**src/rtl/edge_detect_multi.sv**
```systemverilog
// edge_detect_multi: multi-channel synchronise + debounce + edge detector.
// Each channel has its own synchroniser, debounce counter, registered edge
// pulse and saturating event counter. The edge-select mode and the counter
// clear are shared by all channels.
module edge_detect_multi #(
  parameter int CHANNELS        = 4,
  parameter int SYNC_STAGES     = 2,
  parameter int DEBOUNCE_CYCLES = 4,
  parameter int CNT_WIDTH       = 8
) (
  input  logic                          clk,
  input  logic                          rst_n,
  input  logic [CHANNELS-1:0]           signal,
  input  logic [1:0]                    mode,
  input  logic                          clear,
  output logic [CHANNELS-1:0]           outedge,
  output logic [CHANNELS-1:0]           level,
  output logic [CHANNELS*CNT_WIDTH-1:0] edge_count,
  output logic [CHANNELS-1:0]           overflow
);

  // Debounce counter is wide enough to hold DEBOUNCE_CYCLES; it only ever
  // reaches DEBOUNCE_CYCLES-1 before the level is accepted.
  localparam int                  DB_W     = $clog2(DEBOUNCE_CYCLES + 1);
  localparam logic [DB_W-1:0]     DB_LAST  = DB_W'(DEBOUNCE_CYCLES - 1);
  localparam logic [CNT_WIDTH-1:0] CNT_MAX = {CNT_WIDTH{1'b1}};

  // Synchroniser chain: bit 0 is the first flop, bit SYNC_STAGES-1 the last.
  logic [SYNC_STAGES-1:0] sync_q [CHANNELS];
  logic [SYNC_STAGES-1:0] sync_d [CHANNELS];
  logic [CHANNELS-1:0]    sync_out;

  // Debounce state.
  logic [DB_W-1:0]        db_q   [CHANNELS];
  logic [DB_W-1:0]        db_d   [CHANNELS];
  logic [CHANNELS-1:0]    level_q;
  logic [CHANNELS-1:0]    level_d;

  // Edge pulse.
  logic [CHANNELS-1:0]    outedge_q;
  logic [CHANNELS-1:0]    outedge_d;

  // Event counters and sticky saturation flags.
  logic [CNT_WIDTH-1:0]   cnt_q  [CHANNELS];
  logic [CNT_WIDTH-1:0]   cnt_d  [CHANNELS];
  logic [CHANNELS-1:0]    ovf_q;
  logic [CHANNELS-1:0]    ovf_d;

  // Shift each raw input into its synchroniser; only the last stage is used.
  always_comb begin
    for (int i = 0; i < CHANNELS; i++) begin
      sync_d[i]   = {sync_q[i][SYNC_STAGES-2:0], signal[i]};
      sync_out[i] = sync_q[i][SYNC_STAGES-1];
    end
  end

  // Debounce: a new level is accepted after DEBOUNCE_CYCLES consecutive
  // mismatching samples; any return to the current level restarts the count.
  // The edge pulse is decided on the same edge the level flips, so it lines
  // up with the new level. A change masked by mode is simply dropped.
  always_comb begin
    level_d   = level_q;
    outedge_d = '0;
    for (int i = 0; i < CHANNELS; i++) begin
      db_d[i] = db_q[i];
      if (sync_out[i] == level_q[i]) begin
        db_d[i] = '0;
      end else if (db_q[i] == DB_LAST) begin
        db_d[i]      = '0;
        level_d[i]   = sync_out[i];
        outedge_d[i] = sync_out[i] ? mode[0] : mode[1];
      end else begin
        db_d[i] = db_q[i] + DB_W'(1);
      end
    end
  end

  // Counters follow the registered pulse one edge later. At the top value the
  // count holds and the overflow flag latches. Clear beats a simultaneous
  // increment.
  always_comb begin
    ovf_d = ovf_q;
    for (int i = 0; i < CHANNELS; i++) begin
      cnt_d[i] = cnt_q[i];
      if (clear) begin
        cnt_d[i] = '0;
        ovf_d[i] = 1'b0;
      end else if (outedge_q[i]) begin
        if (cnt_q[i] == CNT_MAX) begin
          ovf_d[i] = 1'b1;
        end else begin
          cnt_d[i] = cnt_q[i] + CNT_WIDTH'(1);
        end
      end
    end
  end

  // State registers for synchroniser, debounce, pulse and counters.
  always_ff @(posedge clk or negedge rst_n) begin
    if (!rst_n) begin
      for (int i = 0; i < CHANNELS; i++) begin
        sync_q[i] <= '0;
        db_q[i]   <= '0;
        cnt_q[i]  <= '0;
      end
      level_q   <= '0;
      outedge_q <= '0;
      ovf_q     <= '0;
    end else begin
      for (int i = 0; i < CHANNELS; i++) begin
        sync_q[i] <= sync_d[i];
        db_q[i]   <= db_d[i];
        cnt_q[i]  <= cnt_d[i];
      end
      level_q   <= level_d;
      outedge_q <= outedge_d;
      ovf_q     <= ovf_d;
    end
  end

  // Pack the per-channel counters onto the flat output bus.
  always_comb begin
    edge_count = '0;
    for (int i = 0; i < CHANNELS; i++) begin
      edge_count[i*CNT_WIDTH +: CNT_WIDTH] = cnt_q[i];
    end
  end

  assign outedge  = outedge_q;
  assign level    = level_q;
  assign overflow = ovf_q;

endmodule

```
**config.mk**
```make
export PLATFORM = asap7
export DESIGN_NAME = edge_detect_multi
export DESIGN_NICKNAME = d
export VERILOG_FILES = /design/src/rtl/edge_detect_multi.sv
export SDC_FILE = /design/constraint.sdc
export NUM_CORES = 1
export LEC_CHECK = 0
export ABC_CLOCK_PERIOD_IN_PS = 232
export BUFFER_PORTS_ARGS = -buffer_cell BUFx2_ASAP7_75t_R
export CORE_AREA = 2 2 11 11.2
export CORNER = BC
export CTS_BUF_LIST = BUFx4_ASAP7_75t_R BUFx8_ASAP7_75t_R BUFx16f_ASAP7_75t_R
export DETAILED_ROUTE_END_ITERATION = 10
export DIE_AREA = 0 0 13 13.2
export GPL_TIMING_DRIVEN = 0
export HOLD_SLACK_MARGIN = 6.0
export PLACE_DENSITY = 0.89
export REMOVE_ABC_BUFFERS = 1
export SLEW_MARGIN = 20
export SYNTH_ARGS = -nofsm -noshare
export SYNTH_HDL_FRONTEND = slang
export SYNTH_SLANG_ARGS = --single-unit
export TNS_END_PERCENT = 30
```
**constraint.sdc**
```tcl
# times in ps, capacitances in fF
create_clock -name clk -period 232 [get_ports clk]
set_input_delay 11.6 -clock clk [delete_from_list [all_inputs] [get_ports clk]]
set_output_delay 11.6 -clock clk [all_outputs]
set_load 5 [all_outputs]
```
# Word level (Yosys, flattened, before mapping)

Index checks and enable logic that the tools add are counted.

Reductions and logical operators: 20
$add $sub $neg: 8
Muxes and demuxes: 44
Bitwise operators: 4
Eq/ne operators: 16

Operators with widths:

| cell                  | number |
|---|---|
| $mux W8               | 12 |
| $add A8 B1 Y8 const B | 4 |
| $eq A8 B8 Y1 const B  | 4 |
| $mux W1               | 24 |
| $mux W3               | 8 |
| $reduce_and A2 Y1     | 12 |
| $reduce_bool A2 Y1    | 8 |
| $add A3 B1 Y3 const B | 4 |
| $eq A3 B2 Y1 const B  | 4 |
| $ne A2 B2 Y1 const B  | 4 |
| $eq A1 B1 Y1          | 4 |
| $not A1 Y1            | 4 |

Register bits: 64
Input bits: 9
Output and inout port bits: 44
Word-level logic and storage cells: 113

# Longest topological paths before layout

Gate-level depths: netlist (run 1).

Depth after elaboration: 4
Depth in mapped cells: 5
Depth with buffers taken out: 4

# Least setup slack after synthesis (run 1)

Ideal clock, no wire load.

Kind: register -> register
Start: reg cnt_q (netlist bit edge_count[25])
End: reg cnt_q (netlist bit edge_count[25])
Library setup time: 14.6 ps
Buffers on the path: 0
Clock period less this slack: 169.5 ps
Setup slack: 62.5 ps
Data arrival time: 154.8 ps
Data required time: 217.4 ps
Cell stages (with the launch flop): 5
Path through: DFFASRHQNx1 -> OR4x1 -> OA211x2 -> XNOR2x2 -> AND2x2

Longest elaborated chain between the ends: 4
Elaborated cells between the ends (all ways): 7
Those cells by class: add/sub: 1; eq/ne: 2; mux: 3; reduce/logical: 1

Ends and longest elaborated chain:

| what                              | line | text |
|---|---|---|
| from (decl)                       | 44   | `logic [CNT_WIDTH-1:0] cnt_q [CHANNELS];` |
| from (signal, indexed assignment) | 113  | `cnt_q[i] <= cnt_d[i];` |
| $add A8 B1 Y8                     | 92   | `cnt_d[i] = cnt_q[i] + CNT_WIDTH'(1);` |
| $mux W8                           | 89   | `if (cnt_q[i] == CNT_MAX) begin` |
| $mux W8                           | 88   | `end else if (outedge_q[i]) begin` |
| $mux W8                           | 85   | `if (clear) begin` |

Several ways; a longest one is shown, not always the timed one. The select of a mux whose other input is x is not followed.
A chain may end at the register's enable or synchronous reset.

# Worst setup path after layout (run 1)

Start: reg cnt_q (netlist bit edge_count[0])
End: reg cnt_q (netlist bit edge_count[4])

The elaborated chain is that of the path after synthesis.

==> impl_metrics.yaml, run 1 <==
outcome:
  status: "finished clean"
drt:
  wirelength_microns: 835
  ant_nets: 0
  via_count: 3208
  dr.pass1.iters: 4
  vias_per_cell: 6.28
  drc_errors: 0
  wire_per_inst_microns: 1.63
  drtIter0Drc: 105
clock_tree:
  clock_latency_ps: 46
  clk_pin_slew_ps: 15
  clock-root-buffer: "BUFx4"
  cts_tree: "done"
  cts_resized: 0
  htree_levels: 3
  cts_made_buffers: 9
  cts_buffer_depth: 2
  cts_sinks: 64
logic_synthesis:
  syn_area_sq_um: 44.9
  synth-seq-area-share_pct: 54.0
  synth.area.top_cells: "DFFASRHQNx1, INVx1, OA211x2"
  netlist_instances: 298
  synth.top_cell.area_share_pct: 54.0
  ys_top_cells_by_count: "DFFASRHQNx1, INVx1, OA21x2, AND3x1, OA211x2"
  yosysWarningCount: 1
  yosys_most_used_dff: "DFFASRHQNx1"
  yosysTopAreaCell: "DFFASRHQNx1"
  ys_async_sr_fraction_pct: 100
  yosysMostFrequentCell: "DFFASRHQNx1"
  synth_cell_type_count: 28
  syn_avg_cell_area_sq_um: 0.151
  synth_seq_cells: 64
timing:
  rsz0062_at_grt: "no"
  finClkSkew_ps: 3.09
  period_needed_ps: 180
  finalSetupViolCount: 0
  fmax_mhz: 5550
  period_share_pct: 77.6
  finalMaxSlewViolations: 0
  max_slew_margin_pct: 34.1
  worst_slew_pin_slew_ps: 211
  finalHoldViolCount: 0
  tns_ps: 0
finish:
  fillCellCount: 379
  antenna_cells: 0
  area_growth_pct: 25.2
  final_cell_area_sq_um: 56.2
  drive_gt1_share_pct: 35.5
  nNetsFinal: 449
grt:
  grt_pass1_vias: 2972
  grt_usage_pct: 6.02
  grt_max_degree: 65
  grt.overflow.total: 0
  grt_pass1_wl_microns: 1390
worst_setup_path:
  cp_data_required_time_ps: 263
  critPathMaxFanout: 7
  crit_path_start_kind: "register"
  worst_ep_arrival_time_ps: 211
  r2r-start: "edge_count[0]"
  startpoint: "edge_count[0]"
  endpoint_kind: "register"
  cp_slowest_cell: "DFFASRHQNx1"
  critPathMaxStageDelay_ps: 59
  worst-setup-path-type: "register to register"
  path_cells: "OR4x2 -> OAI21x1 -> OR3x1 -> AND3x1"
place:
  gp_congestion: 0.562
  port_buffers: 52
  dp_hpwl_microns: 609
  dpl_cell_area_sq_um: 52.7
floorplanning:
  core-area_sq_um: 79.4
  ios: 53
  start_util_pct: 56.6
  die_w_microns: 13
  die_h_microns: 13.2
  num_rows: 33
  dieArea_sq_um: 172
power_and_ir_drop:
  fin_total_pwr_uw: 958
  power_leakage_uw: 0.0261
  p_per_area_mw_per_mm2: 17000
  peakVddDrop_mv: 4.80
job:
  drv_cap: 0
worst_hold_path:
  min_from: "signal[3]"
  worst_hold_path_type: "primary input to register"
sequential cells by signal (all words and copies together) (netlist names):
| signal | cells |
|---|---|
| level | 4 |
| edge_count | 32 |
| outedge | 4 |
| overflow | 4 |
| sync_d | 4 |
| sync_out | 4 |
| db_q | 12 |
worst max-delay path, delay by kind of cell, from the launching register on:
kind	cells	cell delay (ps)
AO/OA/AOI/OAI	1	24
AND/OR/NAND/NOR	3	81
flip-flops	1	59
stage by stage:
stage          utilization, %  hold slack [ps]  worst slack (ps)  instances
6_report                 70.9             12.5              51.9        511
5_1_grt                  70.9             9.72              47.3        511
4_1_cts                  70.8             9.44              53.5        510
3_5_place_dp             66.4             12.8              49.0        472
3_3_place_gp             66.4             12.7              49.7        472
2_1_floorplan               -            -5.30              58.2        354
layer usage:
metal  global-route usage, %  wire, microns  vias up
M1                         -              -     1205
M6                         0              0        0
M5                      1.68             18        0
M4                      2.44             93       32
M7                         0              0        -
M2                      13.2            295     1754
M3                      12.2            428      217
final cells by class:
class / count / area, sq um / area share, %
Sequential cell: 64 / 24.3 / 43.1
Multi-Input combinational cell: 164 / 17.2 / 30.6
Timing Repair Buffer: 75 / 5.47 / 9.72
Tie cell: 64 / 2.80 / 4.98
Inverter: 62 / 2.71 / 4.82
Tap cell: 66 / 1.92 / 3.42
Clock buffer: 14 / 1.72 / 3.06
Clock inverter: 2 / 0.131 / 0.233
path summary, 6_finish.rpt:
path | end | slack, ps | depth (start not counted)
worst max-delay path | edge_count[4] | 52 | 4
worst min-delay path | sync_d[1] | 12 | 5
worst max register to register | edge_count[4] | 52 | 4
worst min register to register | sync_out[0] | 30 | 1
max in group asynchronous | edge_count[25] | 172 | 2
min in group asynchronous | edge_count[22] | 16 | 2
where the power goes:
group | total, uW | internal [uW] | switching (uW)
clock | 325 | 183 | 142
combinational | 252 | 135 | 117
sequential | 380 | 330 | 49.9
total | 958 | 648 | 309
placed cells by master (no fill, tap or decap):
cell,netlist,final
OAI21x1,6,6
TIEHIx1,1,64
AOI211x1,3,3
OA21x2,18,18
OR4x1,10,10
INVx3,0,1
XNOR2x2,4,4
INVx1,62,62
BUFx8,0,4
AO21x1,10,10
OR2x2,5,5
AO221x2,1,1
AOI21x1,5,5
OA211x2,16,16
BUFx2,4,75
OR3x1,14,14
OR3x4,1,1
AO221x1,1,1
DFFASRHQNx1,64,64
NAND2x1,9,9
XOR2x2,8,8
AND5x1,2,2
NOR2x1,15,15
INVx2,0,1
OR4x2,2,2
BUFx4,0,10
OR5x1,4,4
AND3x1,16,16
AND2x2,12,12
NOR3x1,2,2
repair_timing:
action | CTS | global route
hold buffers | 22 | 1
endpoints found under the hold margin | 20 | 1
setup buffers | 0 | 0
cell families (layout without fill, tap and decap cells):
kind of cell | Yosys count | count (layout) | share of synthesized area [%]
buf+inv | 69 | 153 | 7.53
other cells | 1 | 64 | 0.0974
compound gates | 60 | 60 | 14.9
flops | 64 | 64 | 54.0
xor+xnor | 12 | 12 | 4.28
simple gates | 92 | 92 | 19.2
No activity file was read; power rests on OpenSTA's default activity.
==> run 2, diff against run 1 <==
--- a/config.mk
+++ b/config.mk
@@ -5,13 +5,14 @@
 export SDC_FILE = /design/constraint.sdc
 export NUM_CORES = 1
 export LEC_CHECK = 0
-export ABC_CLOCK_PERIOD_IN_PS = 232
+export ABC_AREA = 1
+export ABC_CLOCK_PERIOD_IN_PS = 170
 export BUFFER_PORTS_ARGS = -buffer_cell BUFx2_ASAP7_75t_R
-export CORE_AREA = 2 2 11 11.2
+export CORE_AREA = 2 2 11.5 11.7
 export CORNER = BC
 export CTS_BUF_LIST = BUFx4_ASAP7_75t_R BUFx8_ASAP7_75t_R BUFx16f_ASAP7_75t_R
 export DETAILED_ROUTE_END_ITERATION = 10
-export DIE_AREA = 0 0 13 13.2
+export DIE_AREA = 0 0 13.5 13.7
 export GPL_TIMING_DRIVEN = 0
 export HOLD_SLACK_MARGIN = 6.0
 export PLACE_DENSITY = 0.89
==> constraint.sdc (replaced) <==
# times in ps, capacitances in fF
create_clock -name clk -period 170 [get_ports clk]
set_input_delay 8.5 -clock clk [delete_from_list [all_inputs] [get_ports clk]]
set_output_delay 8.5 -clock clk [all_outputs]
set_load 5 [all_outputs]
==> run 2 against run 1 <==
Sequential cell count unchanged. Synthesized area rose by 12%. Power is 33% higher. Count of clock-buffer cells in the layout is 1 lower. First-iteration DRC count rose by 5.7%. Largest power group unchanged. Sequential power increased by 39%. Setup slack got worse by 52 ps.
==> impl_metrics.yaml, run 2 <==
outcome:
  status: "finished clean"
worst_setup_path:
  endpoint_kind: "register"
  worst_ep_arrival_time_ps: 200
  critPathMostFrequentCell: "OAI21x1"
  critPathMaxFanout: 4
  cp_slowest_cell: "DFFASRHQNx1"
  cp.depth: 6
  critPathMaxStageDelay_ps: 55
  cp_data_required_time_ps: 200
  critPathTopFamily: "flip-flops"
  path_cells: "NOR2x1 -> NAND2x1 -> OAI21x1 -> BUFx3 -> NAND3x1 -> OAI21x1"
  r2r-start: "edge_count[21]"
  rr_worst_depth: 6
  worst-setup-path-type: "register to register"
  crit_path_start_kind: "register"
  startpoint: "edge_count[21]"
  worst-path-buf-inv: 1
finish:
  nNetsFinal: 536
  fin_util_pct: 73.6
  largest_reg_flops: 32
  area_growth_pct: 29.6
  antenna_cells: 0
  final_common_cell: "BUFx2"
  fin_cells: 600
  drive_gt1_share_pct: 33.0
  layout_common_cells: "BUFx2, INVx1, DFFASRHQNx1, TIEHIx1, BUFx3"
timing:
  period_needed_ps: 170
  finalHoldViolCount: 0
  rsz0062_at_grt: "yes"
  finalMaxSlewViolations: 0
  finalSetupViolCount: 0
  fmax_mhz: 5890
  max_slew_margin_pct: 24.8
  worst_slew_pin_slew_ps: 240
  finClkSkew_ps: 4.06
  period_share_pct: 99.9
power_and_ir_drop:
  seqPwrFrac_pct: 41.4
  swShare_pct: 36.1
  fin_total_pwr_uw: 1280
  p_per_area_mw_per_mm2: 19500
  power.internal_uw: 817
  p_clk_share_pct: 29.9
  power_leakage_uw: 0.0344
  p_sw_uw: 461
  peakVddDrop_mv: 6.53
  comb_power_share_pct: 28.7
floorplanning:
  dieArea_sq_um: 185
  die_h_microns: 13.7
  core-area_sq_um: 88.8
  start_util_pct: 56.8
  num_rows: 35
  die_w_microns: 13.5
  ios: 53
clock_tree:
  clk_pin_slew_ps: 17
  cts_buffer_depth: 2
  clock_latency_ps: 46
  cts_tree: "done"
  clock-root-buffer: "BUFx4"
  cts_made_buffers: 9
  htree_levels: 3
  cts_sinks: 64
logic_synthesis:
  yosysWarningCount: 1
  netlist_instances: 343
  ys_async_sr_fraction_pct: 100
  synth.top_cell.area_share_pct: 48.1
  yosys_most_used_dff: "DFFASRHQNx1"
  syn_area_sq_um: 50.5
  syn_avg_cell_area_sq_um: 0.147
  synth-seq-area-share_pct: 48.1
  synth_seq_cells: 64
  synth_cell_type_count: 27
  ys_top_cells_by_count: "INVx1, DFFASRHQNx1, NAND2x1, NOR2x1, OAI21x1"
  yosysTopAreaCell: "DFFASRHQNx1"
  synth.area.top_cells: "DFFASRHQNx1, OAI21x1, NAND2x1"
  yosysMostFrequentCell: "INVx1"
drt:
  wl_m3_microns: 513
  m4_wirelength_microns: 99
  wire_per_inst_microns: 1.62
  drc_errors: 0
  ant_nets: 0
  vias_per_cell: 5.96
  wirelength_microns: 971
  drt-m2-wl_microns: 341
  drtIter0Drc: 111
  via_count: 3577
  dr.pass1.iters: 3
grt:
  grt.overflow.total: 0
  grt_usage_pct: 6.28
  grt_max_degree: 65
  grt_pass1_wl_microns: 1560
  grt_pass1_vias: 3244
place:
  port_buffers: 52
  dp_hpwl_microns: 663
  placed_cells: 522
  gp_congestion: 0.533
job:
  drv_cap: 0
worst_hold_path:
  worst_hold_path_type: "primary input to asynchronous set/reset pin"
==> run 2: changes by cell type after synthesis, moves of 14 or more <==
cell     change
OA211x2     -16
OAI21x1     +23
OR3x1       -14
NAND2x1     +25
NOR2x1      +14
AOI21x1     +14
==> run 2: worst paths after layout <==
path,end,slack [ps]
min in group clk,edge_count[23],7
max in group asynchronous,sync_out[1],103
min reg2reg,sync_out[3],31
max reg2reg,edge_count[17],0.1
max,edge_count[17],0.1
min,edge_count[23],3
==> run 2: per-stage QoR <==
step | hold WS [ps] | setup slack, ps | TNS (ps) | instance area, sq um
final | 3.40 | 0.136 | 0 | 65.4
after global routing | 8.10 | -2.75 | -14.1 | 65.4
after CTS | 8.05 | -1.15 | -3.64 | 63.0
after detailed placement | 9.65 | -33.5 | -445 | 58.6
after global placement | 9.60 | -94.3 | -1912 | 58.6
after floorplan | -8.40 | -8.84 | -83.8 | 52.8
==> run 2: what timing repair did <==
action | CTS | global route
endpoints found under the setup margin | 26 | 19
setup buffers | 16 | 26
pin swaps | 5 | 10
endpoints found under the hold margin | 21 | 2
gates resized for setup | 0 | 0
hold buffers | 21 | 1
==> run 2: power by group through the flow <==
stage,sequential (uW),clock [uW],combinational [uW]
floorplan,535,0,268
global placement,540,0,332
detailed placement,542,0,336
CTS,529,385,365
global route,534,403,384
finish,529,382,367
==> run 2: routing by layer <==
metal / part of all wire (%) / global-route usage [%] / up-vias
M7: 0 / 0 / -
M4: 10 / 2.07 / 39
M3: 53 / 13.3 / 199
M5: 1.6 / 1.39 / 0
M6: 0 / 0 / 0
M2: 35 / 13.7 / 1968
M1: - / - / 1371
==> run 2: cell families (layout without fill, tap and decap cells) <==
logic type	count (synthesis)	after routing	synth area share (%)
buffers and inverters	78	202	7.40
and+or+nand+nor	120	120	24.7
DFF	64	64	48.1
xor gates and xnor gates	16	16	5.11
other	1	64	0.0867
AOI/OAI and AO/OA	64	64	14.6
==> run 2: area by class of cell <==
| type | count | area [sq um] |
|---|---|---|
| fill | 424 | 23.4 |
| tap | 70 | 2.04 |
| timing repair buffer | 116 | 9.13 |
| tie | 64 | 2.80 |
| clock inverter | 1 | 0.0583 |
| sequential | 64 | 24.3 |
| multi-input combinational | 200 | 22.4 |
| inverter | 72 | 3.28 |
| clock buffer | 13 | 1.40 |
==> run 2: worst register-to-register path, delay by kind of cell, from the launching register on <==
kind / cells / stage delay, ps
simple gates: 3 / 39
compound gates: 2 / 36
buf+inv: 1 / 23
flops: 1 / 55
==> run 3, diff against run 2 <==
--- a/config.mk
+++ b/config.mk
@@ -7,7 +7,7 @@
 export LEC_CHECK = 0
 export ABC_AREA = 1
 export ABC_CLOCK_PERIOD_IN_PS = 170
-export BUFFER_PORTS_ARGS = -buffer_cell BUFx2_ASAP7_75t_R
+export BUFFER_PORTS_ARGS = -buffer_cell BUFx4_ASAP7_75t_R
 export CORE_AREA = 2 2 11.5 11.7
 export CORNER = BC
 export CTS_BUF_LIST = BUFx4_ASAP7_75t_R BUFx8_ASAP7_75t_R BUFx16f_ASAP7_75t_R
@@ -15,7 +15,7 @@
 export DIE_AREA = 0 0 13.5 13.7
 export GPL_TIMING_DRIVEN = 0
 export HOLD_SLACK_MARGIN = 6.0
-export PLACE_DENSITY = 0.89
+export PLACE_DENSITY = 0.88
 export REMOVE_ABC_BUFFERS = 1
 export SLEW_MARGIN = 20
 export SYNTH_ARGS = -nofsm -noshare
==> run 3 against run 2 <==
Register-to-register slack is essentially flat. Sequential share of layout area shrank 1.1 points. Worst hold slack gained 7.2 ps. Cell count grew 1.2%. First-iteration DRC count shrank 12%. Power grew 1.3%. Global-route usage grew 0.18 points. Die area is the same. Clock power shrank 3%. Non-clock buffer count grew 6. Critical path type unchanged. Largest power group unchanged.
==> impl_metrics.yaml, run 3 (synthesis gave the netlist of run 2 again) <==
finish:
  fin_util_pct: 76.0
  area_growth_pct: 33.7
  nNetsFinal: 542
  layout_common_cells: "INVx1, DFFASRHQNx1, TIEHIx1"
  largest_reg_flops: 32
  fillCellCount: 376
  drive_gt1_share_pct: 33.9
  antenna_cells: 0
  final_common_cell: "INVx1"
timing:
  worst_slew_pin_slew_ps: 235
  finalMaxSlewViolations: 0
  period_share_pct: 99.7
  fmax_mhz: 5900
  rsz0062_at_grt: "yes"
  finClkSkew_ps: 2.73
  period_needed_ps: 169
  finalHoldViolCount: 0
  max_slew_margin_pct: 26.7
  finalSetupViolCount: 0
clock_tree:
  cts_made_buffers: 9
  clock_latency_ps: 45
  cts_tree: "done"
  htree_levels: 3
  clk_pin_slew_ps: 15
  cts_sinks: 64
  cts_buffer_depth: 2
  clock-root-buffer: "BUFx4"
grt:
  grt_max_degree: 65
  grt_usage_pct: 6.46
  grt_pass1_vias: 3329
  grt_pass1_wl_microns: 1610
  grt.overflow.total: 0
place:
  dp_hpwl_microns: 683
  gp_congestion: 0.554
  port_buffers: 52
drt:
  m4_wirelength_microns: 88
  wire_per_inst_microns: 1.65
  wl_m3_microns: 539
  via_count: 3605
  vias_per_cell: 5.94
  dr.pass1.iters: 4
  drc_errors: 0
  ant_nets: 0
  drt-m2-wl_microns: 349
  wirelength_microns: 1000
  top_layer: "M5"
  drtIter0Drc: 98
worst_setup_path:
  worst_ep_arrival_time_ps: 200
  endpoint_kind: "register"
  cp_slowest_cell: "DFFASRHQNx1"
  worst-setup-path-type: "register to register"
  crit_path_start_kind: "register"
  cp_data_required_time_ps: 201
  critPathMaxStageDelay_ps: 55
  critPathMaxFanout: 5
  path_cells: "NOR2x1 -> NAND2x1 -> OAI21x1 -> BUFx6f -> INVx4 -> NAND2x2 -> OAI21x1"
  critPathMostFrequentCell: "OAI21x1"
power_and_ir_drop:
  peakVddDrop_mv: 6.79
  seqPwrFrac_pct: 40.9
  p_clk_share_pct: 28.6
  comb_power_share_pct: 30.5
  power_leakage_uw: 0.0373
  power.internal_uw: 821
  p_per_area_mw_per_mm2: 19200
  p_sw_uw: 473
  swShare_pct: 36.6
  fin_total_pwr_uw: 1290
floorplanning:
  core-area_sq_um: 88.8
  die_h_microns: 13.7
  ios: 53
  die_w_microns: 13.5
  num_rows: 35
  start_util_pct: 56.8
  dieArea_sq_um: 185
job:
  drv_cap: 0
worst_hold_path:
  worst_hold_path_type: "primary input to register"
outcome:
  status: "finished clean"
==> run 3: cell count changes in the layout (fill, tap and decap cells not counted) <==
cell,delta
INVx3,+1
INVx2,+2
BUFx6f,+1
BUFx3,+5
BUFx2,-52
BUFx4,+50
==> run 3: per-layer routing <==
layer  up-vias  global-route usage [%]
M3         194                    13.8
M4          36                    2.09
M5           0                    1.65
M7           -                       0
M2        1991                    13.8
M1        1384                       -
M6           0                       0
==> run 3: critical path, delay by kind of cell (launching register included) <==
family / cells / cell delay (ps)
compound gates: 2 / 26
buf+inv: 2 / 25
flops: 1 / 55
simple gates: 3 / 45
==> run 3: what timing repair did <==
item                                    CTS  global route
hold buffers                             22             0
endpoints found under the setup margin   26            18
gates resized for setup                   0             0
pin swaps                                 5            12
setup buffers                            16            32
endpoints found under the hold margin    85             0
==> run 3: area by class of cell <==
class | instances | area [sq um] | share of cell area (%)
clock buffer | 11 | 1.20 | 1.77
clock inverter | 4 | 0.248 | 0.367
inverter | 72 | 3.28 | 4.86
multi-input combinational | 200 | 22.4 | 33.2
sequential | 64 | 24.3 | 36.0
tap | 70 | 2.04 | 3.03
tie | 64 | 2.80 | 4.15
timing repair buffer | 122 | 11.2 | 16.6
==> run 3: power by group through the flow <==
stage	clock [uW]	combinational [uW]	sequential, uW
3_3_place_gp	0	351	540
2_1_floorplan	0	268	535
5_1_grt	392	413	534
4_1_cts	374	384	531
3_5_place_dp	0	352	544
6_report	371	394	530
==> run 3: worst paths after layout <==
check | slack [ps] | to | cells after the start | from
setup / recovery | 0.6 | edge_count[17] | 7 | edge_count[20]
hold / removal | 11 | outedge[1] | 5 | mode[0]
setup reg to reg | 0.6 | edge_count[17] | 7 | edge_count[20]
hold reg to reg | 31 | sync_out[2] | 1 | sync_d[3]
max in group asynchronous | 91 | edge_count[1] | 3 | rst_n
min in group asynchronous | 19 | edge_count[21] | 3 | rst_n
==> run 3: metrics by stage <==
step | hold slack [ps] | instances | worst slack (ps) | TNS [ps] | instance area [sq um]
5_1_grt | 10.7 | 607 | -3.99 | -16.1 | 67.5
6_report | 10.6 | 607 | 0.592 | 0 | 67.5
3_3_place_gp | 14.8 | 522 | -76.9 | -1508 | 60.1
3_5_place_dp | 14.8 | 522 | -22.1 | -303 | 60.1
2_1_floorplan | -8.40 | 400 | -8.84 | -83.8 | 52.8
4_1_cts | 9.92 | 575 | -12.0 | -36.4 | 64.7
